--- config.mk ---
export PLATFORM = asap7
export DESIGN_NAME = uart_tx_fifo
export DESIGN_NICKNAME = d
export VERILOG_FILES = /design/src/rtl/uart_tx_fifo.sv
export SDC_FILE = /design/constraint.sdc
export NUM_CORES = 1
export LEC_CHECK = 0
export BUFFER_PORTS_ARGS = -buffer_cell BUFx2_ASAP7_75t_R
export CORE_ASPECT_RATIO = 0.5
export CORE_MARGIN = 1
export CORE_UTILIZATION = 42
export CORNER = TC
export DETAILED_ROUTE_END_ITERATION = 12
export PLACE_DENSITY = 0.71
export SLEW_MARGIN = 15
export SYNTH_ARGS = -nofsm -noshare
export SYNTH_HDL_FRONTEND = slang
export SYNTH_SLANG_ARGS = --single-unit
--- constraint.sdc ---
# times in ps, capacitances in fF
create_clock -name uart_sampling_clk -period 350 [get_ports uart_sampling_clk]
set_clock_uncertainty 5 [all_clocks]
set_input_delay 35 -clock uart_sampling_clk [delete_from_list [all_inputs] [get_ports uart_sampling_clk]]
set_output_delay 35 -clock uart_sampling_clk [all_outputs]
set_load 1 [all_outputs]
--- src/rtl/uart_tx_fifo.sv ---
// uart_tx_fifo: transmit FIFO feeding an 8N1-style UART serializer with
// optional parity, 1 or 2 stop bits and RTS flow control checked at frame start.
//
// state     | meaning
// ----------+-----------------------------------------------------------
// ST_IDLE   | line high, waiting for a queued word and USB_RTS low
// ST_START  | start bit (0) for OVERSAMPLE cycles
// ST_DATA   | DATA_BITS payload bits, LSB first
// ST_PARITY | one parity bit (only reached when PARITY != 0)
// ST_STOP   | STOP_BITS stop bits (1); last cycle may chain into ST_START
module uart_tx_fifo #(
    parameter int DATA_BITS  = 8,
    parameter int OVERSAMPLE = 16,
    parameter int PARITY     = 0,
    parameter int STOP_BITS  = 1,
    parameter int FIFO_DEPTH = 4
) (
    input  logic                                 uart_sampling_clk,
    input  logic                                 rst_n,
    input  logic [DATA_BITS-1:0]                 tx_data,
    input  logic                                 tx_valid,
    output logic                                 tx_ready,
    input  logic                                 USB_RTS,
    output logic                                 USB_TX,
    output logic                                 busy,
    output logic [$clog2(FIFO_DEPTH+1)-1:0]      fifo_count
);

    localparam int PTR_W  = $clog2(FIFO_DEPTH);
    localparam int CNT_W  = $clog2(FIFO_DEPTH + 1);
    localparam int SAMP_W = $clog2(OVERSAMPLE);
    localparam int BIT_W  = $clog2(DATA_BITS);

    typedef enum logic [2:0] {
        ST_IDLE   = 3'd0,
        ST_START  = 3'd1,
        ST_DATA   = 3'd2,
        ST_PARITY = 3'd3,
        ST_STOP   = 3'd4
    } state_t;

    logic [DATA_BITS-1:0] r_mem [FIFO_DEPTH];
    logic [PTR_W-1:0]     r_wr_ptr;
    logic [PTR_W-1:0]     r_rd_ptr;
    logic [CNT_W-1:0]     r_count;

    state_t               r_state;
    logic [SAMP_W-1:0]    r_sample;
    logic [BIT_W-1:0]     r_bit;
    logic [DATA_BITS-1:0] r_shift;
    logic                 r_par;
    logic                 r_tx;

    state_t               w_state_nx;
    logic [SAMP_W-1:0]    w_sample_nx;
    logic [BIT_W-1:0]     w_bit_nx;
    logic [DATA_BITS-1:0] w_shift_nx;
    logic                 w_par_nx;
    logic                 w_tx_nx;
    logic                 w_pop;
    logic                 w_push;
    logic                 w_full;
    logic                 w_can_start;
    logic                 w_bit_end;
    logic [DATA_BITS-1:0] w_head;

    // A full FIFO refuses pushes even when a pop happens in the same cycle.
    assign w_full      = (r_count == CNT_W'(FIFO_DEPTH));
    assign w_push      = tx_valid && !w_full;
    assign w_can_start = (r_count != '0) && !USB_RTS;
    assign w_bit_end   = (r_sample == SAMP_W'(OVERSAMPLE - 1));
    assign w_head      = r_mem[r_rd_ptr];

    assign tx_ready   = !w_full;
    assign USB_TX     = r_tx;
    assign busy       = (r_state != ST_IDLE);
    assign fifo_count = r_count;

    // FIFO storage; contents are meaningless once the pointers are reset.
    always_ff @(posedge uart_sampling_clk) begin
        if (w_push) begin
            r_mem[r_wr_ptr] <= tx_data;
        end
    end

    // FIFO pointers and occupancy; pointers wrap naturally (power-of-2 depth).
    always_ff @(posedge uart_sampling_clk or negedge rst_n) begin
        if (!rst_n) begin
            r_wr_ptr <= '0;
            r_rd_ptr <= '0;
            r_count  <= '0;
        end else begin
            if (w_push) r_wr_ptr <= r_wr_ptr + 1'b1;
            if (w_pop)  r_rd_ptr <= r_rd_ptr + 1'b1;
            case ({w_push, w_pop})
                2'b10:   r_count <= r_count + 1'b1;
                2'b01:   r_count <= r_count - 1'b1;
                default: r_count <= r_count;
            endcase
        end
    end

    // Serializer state register; the line level is registered alongside the state.
    always_ff @(posedge uart_sampling_clk or negedge rst_n) begin
        if (!rst_n) begin
            r_state  <= ST_IDLE;
            r_sample <= '0;
            r_bit    <= '0;
            r_shift  <= '0;
            r_par    <= 1'b0;
            r_tx     <= 1'b1;
        end else begin
            r_state  <= w_state_nx;
            r_sample <= w_sample_nx;
            r_bit    <= w_bit_nx;
            r_shift  <= w_shift_nx;
            r_par    <= w_par_nx;
            r_tx     <= w_tx_nx;
        end
    end

    // Next-state logic; w_tx_nx is the level of the bit the next state carries.
    always_comb begin
        w_state_nx  = r_state;
        w_sample_nx = w_bit_end ? '0 : r_sample + 1'b1;
        w_bit_nx    = r_bit;
        w_shift_nx  = r_shift;
        w_par_nx    = r_par;
        w_tx_nx     = r_tx;
        w_pop       = 1'b0;

        case (r_state)
            ST_IDLE: begin
                w_sample_nx = '0;
                w_tx_nx     = 1'b1;
                if (w_can_start) begin
                    w_pop       = 1'b1;
                    w_shift_nx  = w_head;
                    w_par_nx    = (^w_head) ^ (PARITY == 1);
                    w_bit_nx    = '0;
                    w_state_nx  = ST_START;
                    w_tx_nx     = 1'b0;
                end
            end
            ST_START: begin
                if (w_bit_end) begin
                    w_state_nx = ST_DATA;
                    w_bit_nx   = '0;
                    w_tx_nx    = r_shift[0];
                end
            end
            ST_DATA: begin
                if (w_bit_end) begin
                    if (r_bit == BIT_W'(DATA_BITS - 1)) begin
                        w_bit_nx = '0;
                        if (PARITY != 0) begin
                            w_state_nx = ST_PARITY;
                            w_tx_nx    = r_par;
                        end else begin
                            w_state_nx = ST_STOP;
                            w_tx_nx    = 1'b1;
                        end
                    end else begin
                        w_bit_nx   = r_bit + 1'b1;
                        w_shift_nx = r_shift >> 1;
                        w_tx_nx    = r_shift[1];
                    end
                end
            end
            ST_PARITY: begin
                if (w_bit_end) begin
                    w_state_nx = ST_STOP;
                    w_bit_nx   = '0;
                    w_tx_nx    = 1'b1;
                end
            end
            ST_STOP: begin
                if (w_bit_end) begin
                    if (r_bit == BIT_W'(STOP_BITS - 1)) begin
                        // Final stop cycle: the only point besides IDLE where RTS is honoured.
                        w_bit_nx = '0;
                        if (w_can_start) begin
                            w_pop      = 1'b1;
                            w_shift_nx = w_head;
                            w_par_nx   = (^w_head) ^ (PARITY == 1);
                            w_state_nx = ST_START;
                            w_tx_nx    = 1'b0;
                        end else begin
                            w_state_nx = ST_IDLE;
                            w_tx_nx    = 1'b1;
                        end
                    end else begin
                        w_bit_nx = r_bit + 1'b1;
                        w_tx_nx  = 1'b1;
                    end
                end
            end
            default: begin
                w_state_nx  = ST_IDLE;
                w_sample_nx = '0;
                w_tx_nx     = 1'b1;
            end
        endcase
    end

endmodule

==> results.py, run 1 <==
metrics = {
    "die": {
        "die_x_um": 16.34,
        "start_util_pct": 43.00,
        "core_um2": 100.5,
        "rows": 26,
        "die_area_um2": 149.9,
        "pin_count": 18,
        "die_height_um": 9.171,
    },
    "cts": {
        "clock-root-buffer": "BUFx4",
        "cts_buffer_depth": 2,
        "clock_latency_ps": 61,
        "cts_resized": 0,
        "cts_htree_levels": 3,
        "cts.clk_slew.worst_paths_ps": 20,
        "cts_made_buffers": 9,
        "cts_sinks": 58,
        "postCtsSetupRepairBufs": 0,
        "cts_tree": "done",
    },
    "synthesis": {
        "synth-seq-area-share_pct": 44.41,
        "synth_area_leader_cell": "DFFASRHQNx1",
        "synth_area_per_cell_um2": 0.1337,
        "synth_area_leaders": "DFFASRHQNx1 23%, DFFHQNx1 22%, AO21x1 8.1%",
        "yosysMostFrequentCell": "AO21x1",
        "netlist_instances": 323,
        "synth_top_area_share_pct": 22.81,
        "ys_ff_latch": 58,
        "ys_types": 30,
        "synthesis.area_um2": 43.20,
        "synth_ff_type": "DFFHQNx1",
        "yosys_warnings": 1,
        "synth_common_cells": "40 x AO21x1, 36 x INVx1, 32 x DFFHQNx1",
        "async_flop_share_pct": 44.83,
    },
    "global_route": {
        "track_usage_pct": 6.267,
        "grt_max_degree": 32,
        "gr-total-overflow": 0,
        "grt_pass1_vias": 2648,
        "grt_pass1_wl_um": 1200,
    },
    "routing": {
        "route.m3.wl_um": 345,
        "ant_nets": 0,
        "drt_iter0_drc": 67,
        "num_vias": 2864,
        "wl_m4_um": 50,
        "wl_m2_um": 292,
        "drt_wl_total_um": 708,
        "wl_per_cell_um": 1.647,
        "drc": 0,
        "via_per_inst": 6.660,
        "dr.pass1.iters": 2,
    },
    "timing": {
        "fin_crit_sh_pct": 90.82,
        "period_minus_slack_ps": 317.9,
        "hold_viol_final": 0,
        "setup-tns-final_ps": 0,
        "fmaxAchievable_ghz": 3.146,
        "rsz0062_at_grt": "no",
        "tightest_slew_ps": 123.5,
        "final-setup-viol-count": 0,
        "maxSlewHeadroom_pct": 61.41,
        "slew_viol_final": 0,
    },
    "power": {
        "ir_drop_v": 0.004646,
        "total_leakage_power_uw": 0.03438,
        "p_per_area_mw_per_mm2": 23750,
    },
    "status": {
        "status": "complete, no violations",
    },
    "placed_design": {
        "port_buffers": 17,
        "gp_routability_congestion": 0.5473,
        "dp_hpwl_um": 508.4,
        "dpl.cell_count": 404,
    },
    "setup_path": {
        "critical_path_class": "reg -> reg",
        "ff2ff_setup_slack_ps": 32,
        "cp_max_fo": 9,
        "required_ps": 389,
        "cp.arrival_ps": 357,
        "end_kind": "register",
        "cp-start-kind": "register",
    },
    "flow_run": {
        "max-cap-violations": 0,
    },
    "cells_and_area": {
        "drive_above_1_share_pct": 28.57,
        "fillers": 469,
        "antennaDiodeCount": 0,
        "area.growth.synth_to_final_pct": 12.18,
        "fin_cells": 430,
        "final_nets": 386,
    },
    "min_path": {
        "hold_class": "in -> reg",
    },
}
==> flip-flops by register name, summed over array words and instances (netlist names) <==
register,count
r_mem,32
r_shift,8
r_sample,4
fifo_count,3
r_bit,3
r_state,3
r_rd_ptr,2
r_wr_ptr,2
USB_TX,1
==> report_power, final <==
part	switching (uW)	total (uW)	internal, uW
logic	250	545	295
registers	90.0	448	358
clock network	70.2	157	87.2
==> kinds of logic after synthesis <==
kind of cell	synth area share [%]
AND/OR/NAND/NOR	22.61
buffers and inverters	7.627
XOR/XNOR	3.746
flip-flops	44.41
AO/OA/AOI/OAI	21.50
other	0.1012
==> stage by stage <==
| stage | hold slack [ps] | utilization (%) | setup slack, ps | total power, uW | instance area [um2] |
|---|---|---|---|---|---|
| floorplan | 3.332 | - | 62.61 | 942.5 | 44.29 |
| global placement | 52.54 | 45.70 | 45.36 | 985.2 | 45.91 |
| detailed placement | 53.13 | 45.70 | 38.00 | 996.7 | 45.91 |
| CTS | 5.341 | 48.24 | 33.94 | 1153 | 48.46 |
| global route | 3.600 | 48.24 | 23.73 | 1193 | 48.46 |
| finish | 7.157 | 48.24 | 32.12 | 1151 | 48.46 |
==> placed cells by master, fill, tap and decap left out, drive strengths merged <==
master,netlist,routed
INV,37,39
NOR2,31,31
AO22,1,1
AO221,3,3
AOI21,3,3
OR2,4,4
XNOR2,7,7
XOR2,3,3
DFFHQN,32,32
NAND2,31,31
TIEHI,1,26
NAND3,2,2
DFFASRHQN,26,26
AND3,8,8
NOR3,2,2
AO21,40,40
AND2,7,7
AND4,3,3
AO32,1,1
OA21,19,19
BUF,19,47
OR4,5,5
OR3,14,14
OAI21,6,6
OA211,18,18
==> layout make-up <==
class	instances	area, um2	area share (%)
Clock buffer	13	1.604	3.309
Clock inverter	2	0.1458	0.3008
Inverter	37	1.633	3.369
Multi-Input combinational cell	208	20.67	42.66
Sequential cell	58	19.19	39.59
Tap cell	52	1.516	3.129
Tie cell	26	1.137	2.347
Timing Repair Buffer	34	2.566	5.295
==> critical path, cell delays in order (launching register included) <==
cell and delay [ps]:
DFFASRHQNx1 78, OR4x1 66, AND3x1 27, AO221x1 54, INVx1 38, OA21x2 30
==> path summary, 6_finish.rpt <==
| kind | startpoint | end | cells after the start |
|---|---|---|---|
| max | r_sample[0] | r_shift[6] | 5 |
| max in group asynchronous | rst_n | r_bit[0] | 4 |
| max reg2reg | r_sample[0] | r_shift[6] | 5 |
| min reg2reg | r_shift[7] | r_shift[7] | 1 |
| min in group asynchronous | rst_n | r_state[1] | 3 |
| min | tx_valid | fifo_count[2] | 3 |
==> metal layers <==
metal	part of all wire, %	vias to the layer above	track usage [%]
M7	0	-	0
M6	0	0	0
M5	2.8	0	2.179
M4	7.1	22	2.542
M3	49	115	11.66
M2	41	1578	14.33
M1	-	1149	-
==> what timing repair did <==
item	in CTS	in global routing
hold buffers	11	0
endpoints found under the hold margin	54	0
setup endpoints to repair	0	0
No activity file was read; power rests on OpenSTA's default activity.
==> inputs of run 2 (changes only) <==
--- a/config.mk
+++ b/config.mk
@@ -5,13 +5,14 @@
 export SDC_FILE = /design/constraint.sdc
 export NUM_CORES = 1
 export LEC_CHECK = 0
+export ABC_AREA = 1
 export BUFFER_PORTS_ARGS = -buffer_cell BUFx2_ASAP7_75t_R
 export CORE_ASPECT_RATIO = 0.5
 export CORE_MARGIN = 1
 export CORE_UTILIZATION = 42
 export CORNER = TC
 export DETAILED_ROUTE_END_ITERATION = 12
-export PLACE_DENSITY = 0.71
+export PLACE_DENSITY = 0.7
 export SLEW_MARGIN = 15
 export SYNTH_ARGS = -nofsm -noshare
 export SYNTH_HDL_FRONTEND = slang
==> run 2 against run 1 <==
Hold slack lost 6.1 ps. Synthesized cell count rose by 0.31%. Combinational power rose by 7.9%. Cell area increased by 5.3%. Flip-flop and latch count is the same. Via count rose by 2.5%.
==> results.py, run 2 <==
metrics = {
    "status": {
        "status": "complete, no violations",
    },
    "cts": {
        "cts.clk_slew.worst_paths_ps": 22,
        "cts_htree_levels": 3,
        "clock_latency_ps": 62,
        "cts_tree": "done",
        "cts_made_buffers": 9,
        "cts_buffer_depth": 2,
        "cts_sinks": 58,
        "clock-root-buffer": "BUFx4",
    },
    "synthesis": {
        "yosys_warnings": 1,
        "synth_area_per_cell_um2": 0.1395,
        "synth_ff_type": "DFFHQNx1",
        "synthesis.area_um2": 45.20,
        "netlist_instances": 324,
        "ys_ff_latch": 58,
        "ys_types": 34,
        "async_flop_share_pct": 44.83,
        "synth_common_cells": "57 x AO21x1, 40 x NOR2x1, 32 x DFFHQNx1",
        "synth-seq-area-share_pct": 42.45,
        "synth_area_leader_cell": "DFFASRHQNx1",
        "synth_area_leaders": "DFFASRHQNx1 22%, DFFHQNx1 21%, AO21x1 11%",
        "yosysMostFrequentCell": "AO21x1",
        "synth_top_area_share_pct": 21.81,
    },
    "routing": {
        "wl_m2_um": 309,
        "wl_m4_um": 53,
        "route.m3.wl_um": 388,
        "num_vias": 2935,
        "drc": 0,
        "via_per_inst": 6.716,
        "wl_per_cell_um": 1.778,
        "ant_nets": 0,
        "drt_iter0_drc": 47,
        "drt_wl_total_um": 777,
        "dr.pass1.iters": 2,
    },
    "global_route": {
        "track_usage_pct": 6.470,
        "gr-total-overflow": 0,
        "grt_pass1_wl_um": 1313,
        "grt_pass1_vias": 2872,
        "grt_max_degree": 27,
    },
    "placed_design": {
        "port_buffers": 17,
        "gp_routability_congestion": 0.5487,
        "dp_hpwl_um": 555.1,
    },
    "setup_path": {
        "r2r_cells": 8,
        "r2r-start": "r_state[2]",
        "cpLargestDelayFamily": "simple AND/OR/NAND/NOR gates",
        "cp_max_fo": 16,
        "critical_path_class": "reg -> reg",
        "cp-start-kind": "register",
        "slowest_stage": "DFFASRHQNx1",
        "cp.arrival_ps": 357,
        "ff2ff_setup_slack_ps": 32,
        "required_ps": 389,
        "end_kind": "register",
        "cpPeakStageDelay_ps": 100,
        "path_cells": "NAND2x2 > NOR2x2 > NAND2x2 > OA21x2 > AOI21x1 > BUFx6f > NOR2x1 > AO21x1",
        "crit_path_frequent_cell": "NAND2x2",
        "crit_buf_inv": 1,
        "reg2reg_to": "r_shift[7]",
    },
    "cells_and_area": {
        "top_register": "r_mem",
        "final_common_cell": "AO21x1",
        "reg_top3": "r_mem x32, r_shift x8, r_sample x4",
        "area.growth.synth_to_final_pct": 12.90,
        "final_nets": 392,
        "antennaDiodeCount": 0,
        "most-common-layout-cells": "57 x AO21x1, 40 x NOR2x1, 32 x DFFHQNx1",
        "final_util_pct": 49.67,
        "drive_above_1_share_pct": 25.19,
        "largest_reg_flops": 32,
        "fillers": 522,
    },
    "timing": {
        "maxSlewHeadroom_pct": 62.87,
        "final-setup-viol-count": 0,
        "rsz0062_at_grt": "no",
        "hold_viol_final": 0,
        "slew_viol_final": 0,
        "fin_crit_sh_pct": 90.88,
        "setup-tns-final_ps": 0,
        "fmaxAchievable_ghz": 3.144,
        "period_minus_slack_ps": 318.1,
        "tightest_slew_ps": 118.8,
    },
    "power": {
        "total_leakage_power_uw": 0.03650,
        "p_per_area_mw_per_mm2": 23920,
        "ir_drop_v": 0.005021,
    },
    "die": {
        "die_x_um": 16.67,
        "rows": 26,
        "start_util_pct": 44.00,
        "die_area_um2": 155.6,
        "die_height_um": 9.335,
        "pin_count": 18,
        "core_um2": 102.7,
    },
    "flow_run": {
        "max-cap-violations": 0,
    },
    "min_path": {
        "hold_class": "in -> async",
    },
}
[run 2: through the flow]
step	hold slack (ps)	std cells	area (um2)	total power [uW]	setup slack (ps)
2_1_floorplan	3.332	349	46.29	977.3	30.97
3_3_place_gp	52.74	412	48.13	1019	44.53
3_5_place_dp	53.36	412	48.13	1031	37.82
4_1_cts	0.8788	437	51.03	1223	36.03
5_1_grt	2.085	437	51.03	1262	24.70
6_report	1.007	437	51.03	1221	31.91
[run 2: what timing repair did]
action | 4_1_cts | 5_1_grt
hold endpoints to repair | 57 | 0
hold buffers | 9 | 0
gates resized for setup | 0 | 0
setup buffers | 0 | 0
[run 2: worst register-to-register path, delay by kind of cell (launching register included)]
kind	cells	stage delay (ps)
AND/OR/NAND/NOR	4	114
flip-flops	1	100
AO/OA/AOI/OAI	3	54
buffers and inverters	1	28
[run 2: logic make-up after synthesis]
kind of cell,count (synthesis),synth area share (%)
buffers and inverters,42,7.065
XOR/XNOR,6,2.161
flip-flops,58,42.45
AND/OR/NAND/NOR,105,23.55
other,1,0.09677
AO/OA/AOI/OAI,112,24.68
[run 2: where the power goes]
group	leakage, uW	switching [uW]	internal [uW]
combinational	0.0218	312	276
sequential	0.0117	88.2	351
clock	0.00304	78.7	115
[run 2: layout make-up]
cell class / count / area [um2] / share of cell area, %
Multi-Input combinational cell: 223 / 22.77 / 44.63
Timing Repair Buffer: 35 / 2.741 / 5.371
Tap cell: 52 / 1.516 / 2.971
Inverter: 27 / 1.429 / 2.800
Sequential cell: 58 / 19.19 / 37.60
Tie cell: 26 / 1.137 / 2.229
Clock buffer: 13 / 1.968 / 3.857
Clock inverter: 3 / 0.2770 / 0.5429
[run 2: layer usage]
| layer | share of wire (%) | GRT usage, % | vias up |
|---|---|---|---|
| M7 | 0 | 0 | - |
| M6 | 0 | 0 | 0 |
| M5 | 3.2 | 2.243 | 0 |
| M4 | 6.8 | 2.099 | 23 |
| M3 | 50 | 13.19 | 140 |
| M2 | 40 | 13.88 | 1616 |
| M1 | - | - | 1156 |
[run 2: how the worst max path moves through the flow]
stage	startpoint	end	slack, ps	cells past startpoint
floorplan	r_state[1]	r_shift[4]	31	9
global placement	r_state[2]	r_shift[1]	45	8
detailed placement	r_state[2]	r_shift[2]	38	8
CTS	r_state[2]	r_shift[7]	36	8
global route	fifo_count[1]	r_mem[2][5]	25	9
finish	r_state[2]	r_shift[7]	32	8
==> inputs of run 3 (changes only) <==
--- a/config.mk
+++ b/config.mk
@@ -11,8 +11,9 @@
 export CORE_MARGIN = 1
 export CORE_UTILIZATION = 42
 export CORNER = TC
+export CTS_BUF_LIST = BUFx4_ASAP7_75t_R
 export DETAILED_ROUTE_END_ITERATION = 12
-export PLACE_DENSITY = 0.7
+export PLACE_DENSITY = 0.69
 export SLEW_MARGIN = 15
 export SYNTH_ARGS = -nofsm -noshare
 export SYNTH_HDL_FRONTEND = slang
==> constraint.sdc (replaced) <==
# times in ps, capacitances in fF
create_clock -name uart_sampling_clk -period 396 [get_ports uart_sampling_clk]
set_clock_uncertainty 5 [all_clocks]
set_input_delay 39.6 -clock uart_sampling_clk [delete_from_list [all_inputs] [get_ports uart_sampling_clk]]
set_output_delay 39.6 -clock uart_sampling_clk [all_outputs]
set_load 1 [all_outputs]
==> run 3 against run 2 <==
Clock-buffer cell count down 2. Hold slack better by 4.7 ps. Flip-flop and latch count unchanged. Critical path depth down 1. Final cell count down 1.4%. Die area unchanged. Power down 17%. Sequential power down 11%. Via count down 2.0%. Global-route usage down 0.36 points.
==> results.py, run 3 (synthesis results as in run 2) <==
metrics = {
    "status": {
        "status": "complete, no violations",
    },
    "global_route": {
        "gr-total-overflow": 0,
        "grt_pass1_wl_um": 1236,
        "grt_pass1_vias": 2751,
        "grt_max_degree": 27,
        "track_usage_pct": 6.110,
    },
    "cts": {
        "cts_htree_levels": 3,
        "postCtsSetupRepairBufs": 0,
        "cts_sinks": 58,
        "cts.clk_slew.worst_paths_ps": 21,
        "clock-root-buffer": "BUFx4",
        "cts_made_buffers": 9,
        "cts_tree": "done",
        "clock_latency_ps": 61,
        "cts_buffer_depth": 2,
    },
    "routing": {
        "drt_iter0_drc": 34,
        "ant_nets": 0,
        "num_vias": 2875,
        "drc": 0,
        "via_per_inst": 6.671,
        "drt_wl_total_um": 725,
        "wl_per_cell_um": 1.682,
        "dr.pass1.iters": 2,
    },
    "timing": {
        "period_minus_slack_ps": 339.1,
        "fin_crit_sh_pct": 85.64,
        "slew_viol_final": 0,
        "rsz0062_at_grt": "no",
        "hold_viol_final": 0,
        "final-setup-viol-count": 0,
        "fmaxAchievable_ghz": 2.949,
        "maxSlewHeadroom_pct": 56.17,
        "tightest_slew_ps": 140.3,
        "setup-tns-final_ps": 0,
    },
    "setup_path": {
        "cp_max_fo": 16,
        "cpLargestDelayFamily": "simple AND/OR/NAND/NOR gates",
        "r2r_cells": 7,
        "slowest_stage": "DFFASRHQNx1",
        "path_cells": "NAND2x2 > INVx4 > NAND2x2 > NAND2x2 > OR3x1 > NAND2x1 > OA21x2",
        "path_depth": 7,
        "required_ps": 440,
        "end_kind": "register",
        "cp.arrival_ps": 383,
        "cp-start-kind": "register",
        "critical_path_class": "reg -> reg",
        "crit_buf_inv": 1,
        "cpPeakStageDelay_ps": 89,
        "crit_path_frequent_cell": "NAND2x2",
    },
    "die": {
        "die_area_um2": 155.6,
        "pin_count": 18,
        "rows": 26,
        "core_um2": 102.7,
        "start_util_pct": 44.00,
        "die_x_um": 16.67,
        "die_height_um": 9.335,
    },
    "cells_and_area": {
        "final_common_cell": "AO21x1",
        "most-common-layout-cells": "57 x AO21x1, 40 x NOR2x1, 32 x DFFHQNx1",
        "largest_reg_flops": 32,
        "antennaDiodeCount": 0,
        "fillers": 504,
        "area.growth.synth_to_final_pct": 9.935,
        "drive_above_1_share_pct": 24.01,
        "reg_top3": "r_mem x32, r_shift x8, r_sample x4",
        "top_register": "r_mem",
        "seq_area_um2": 19.19,
        "final_nets": 387,
        "multi_input_area_um2": 22.77,
    },
    "min_path": {
        "hold_class": "in -> async",
    },
    "power": {
        "total_power_uw": 1011,
        "total_leakage_power_uw": 0.03415,
        "p_per_area_mw_per_mm2": 20350,
        "ir_drop_v": 0.003460,
    },
    "placed_design": {
        "dp_hpwl_um": 531.6,
        "port_buffers": 17,
        "gp_routability_congestion": 0.5515,
    },
    "flow_run": {
        "max-cap-violations": 0,
    },
}
## run 3: metal layers
metal  vias up  global-route usage, %  wire length (um)  part of all wire (%)
M3         127                  11.95               354                    49
M5           0                  1.756                22                   3.0
M4          31                  2.674                52                   7.2
M6           0                      0                 0                     0
M1        1145                      -                 -                     -
M2        1572                  13.36               296                    41
M7           -                      0                 0                     0
## run 3: path summary, 6_finish.rpt
path	startpoint	endpoint	slack, ps
setup / recovery	fifo_count[0]	r_mem[1][4]	57
hold / removal	rst_n	r_rd_ptr[1]	6
setup reg to reg	fifo_count[0]	r_mem[1][4]	57
hold reg to reg	r_shift[0]	r_shift[0]	51
max in group asynchronous	rst_n	USB_TX	324
min in group uart_sampling_clk	tx_data[4]	r_mem[2][4]	16
## run 3: worst register-to-register path: stages (launching register included)
cell and delay, ps:
DFFASRHQNx1 89, NAND2x2 38, INVx4 16, NAND2x2 17
NAND2x2 23, OR3x1 81, NAND2x1 32, OA21x2 26
## run 3: stage by stage
stage	std cells	hold slack, ps	worst slack (ps)	instance area [um2]	utilization, %
detailed placement	407	52.36	58.88	47.63	46.37
floorplan	349	7.932	76.97	46.29	-
CTS	431	5.413	59.14	49.69	48.37
global route	431	4.803	44.67	49.69	48.37
finish	431	5.728	56.88	49.69	48.37
global placement	407	53.02	68.03	47.63	46.37
## run 3: cell type report
cell class	instances	area share, %
clock buffer	11	2.259
sequential	58	38.62
timing repair buffer	30	4.519
multi-input combinational	223	45.83
tie	26	2.289
tap	52	3.052
clock inverter	4	0.5575
inverter	27	2.876
## run 3: what timing repair did
action / CTS / global route
hold buffers: 9 / 0
setup endpoints to repair: 0 / 0
gates resized for setup: 0 / 0
endpoints found under the hold margin: 51 / 0
## run 3: power by group
part           internal [uW]  switching, uW  leakage (uW)
combinational            237            269        0.0209
sequential               310           78.9        0.0117
clock                   53.1           62.4       0.00159
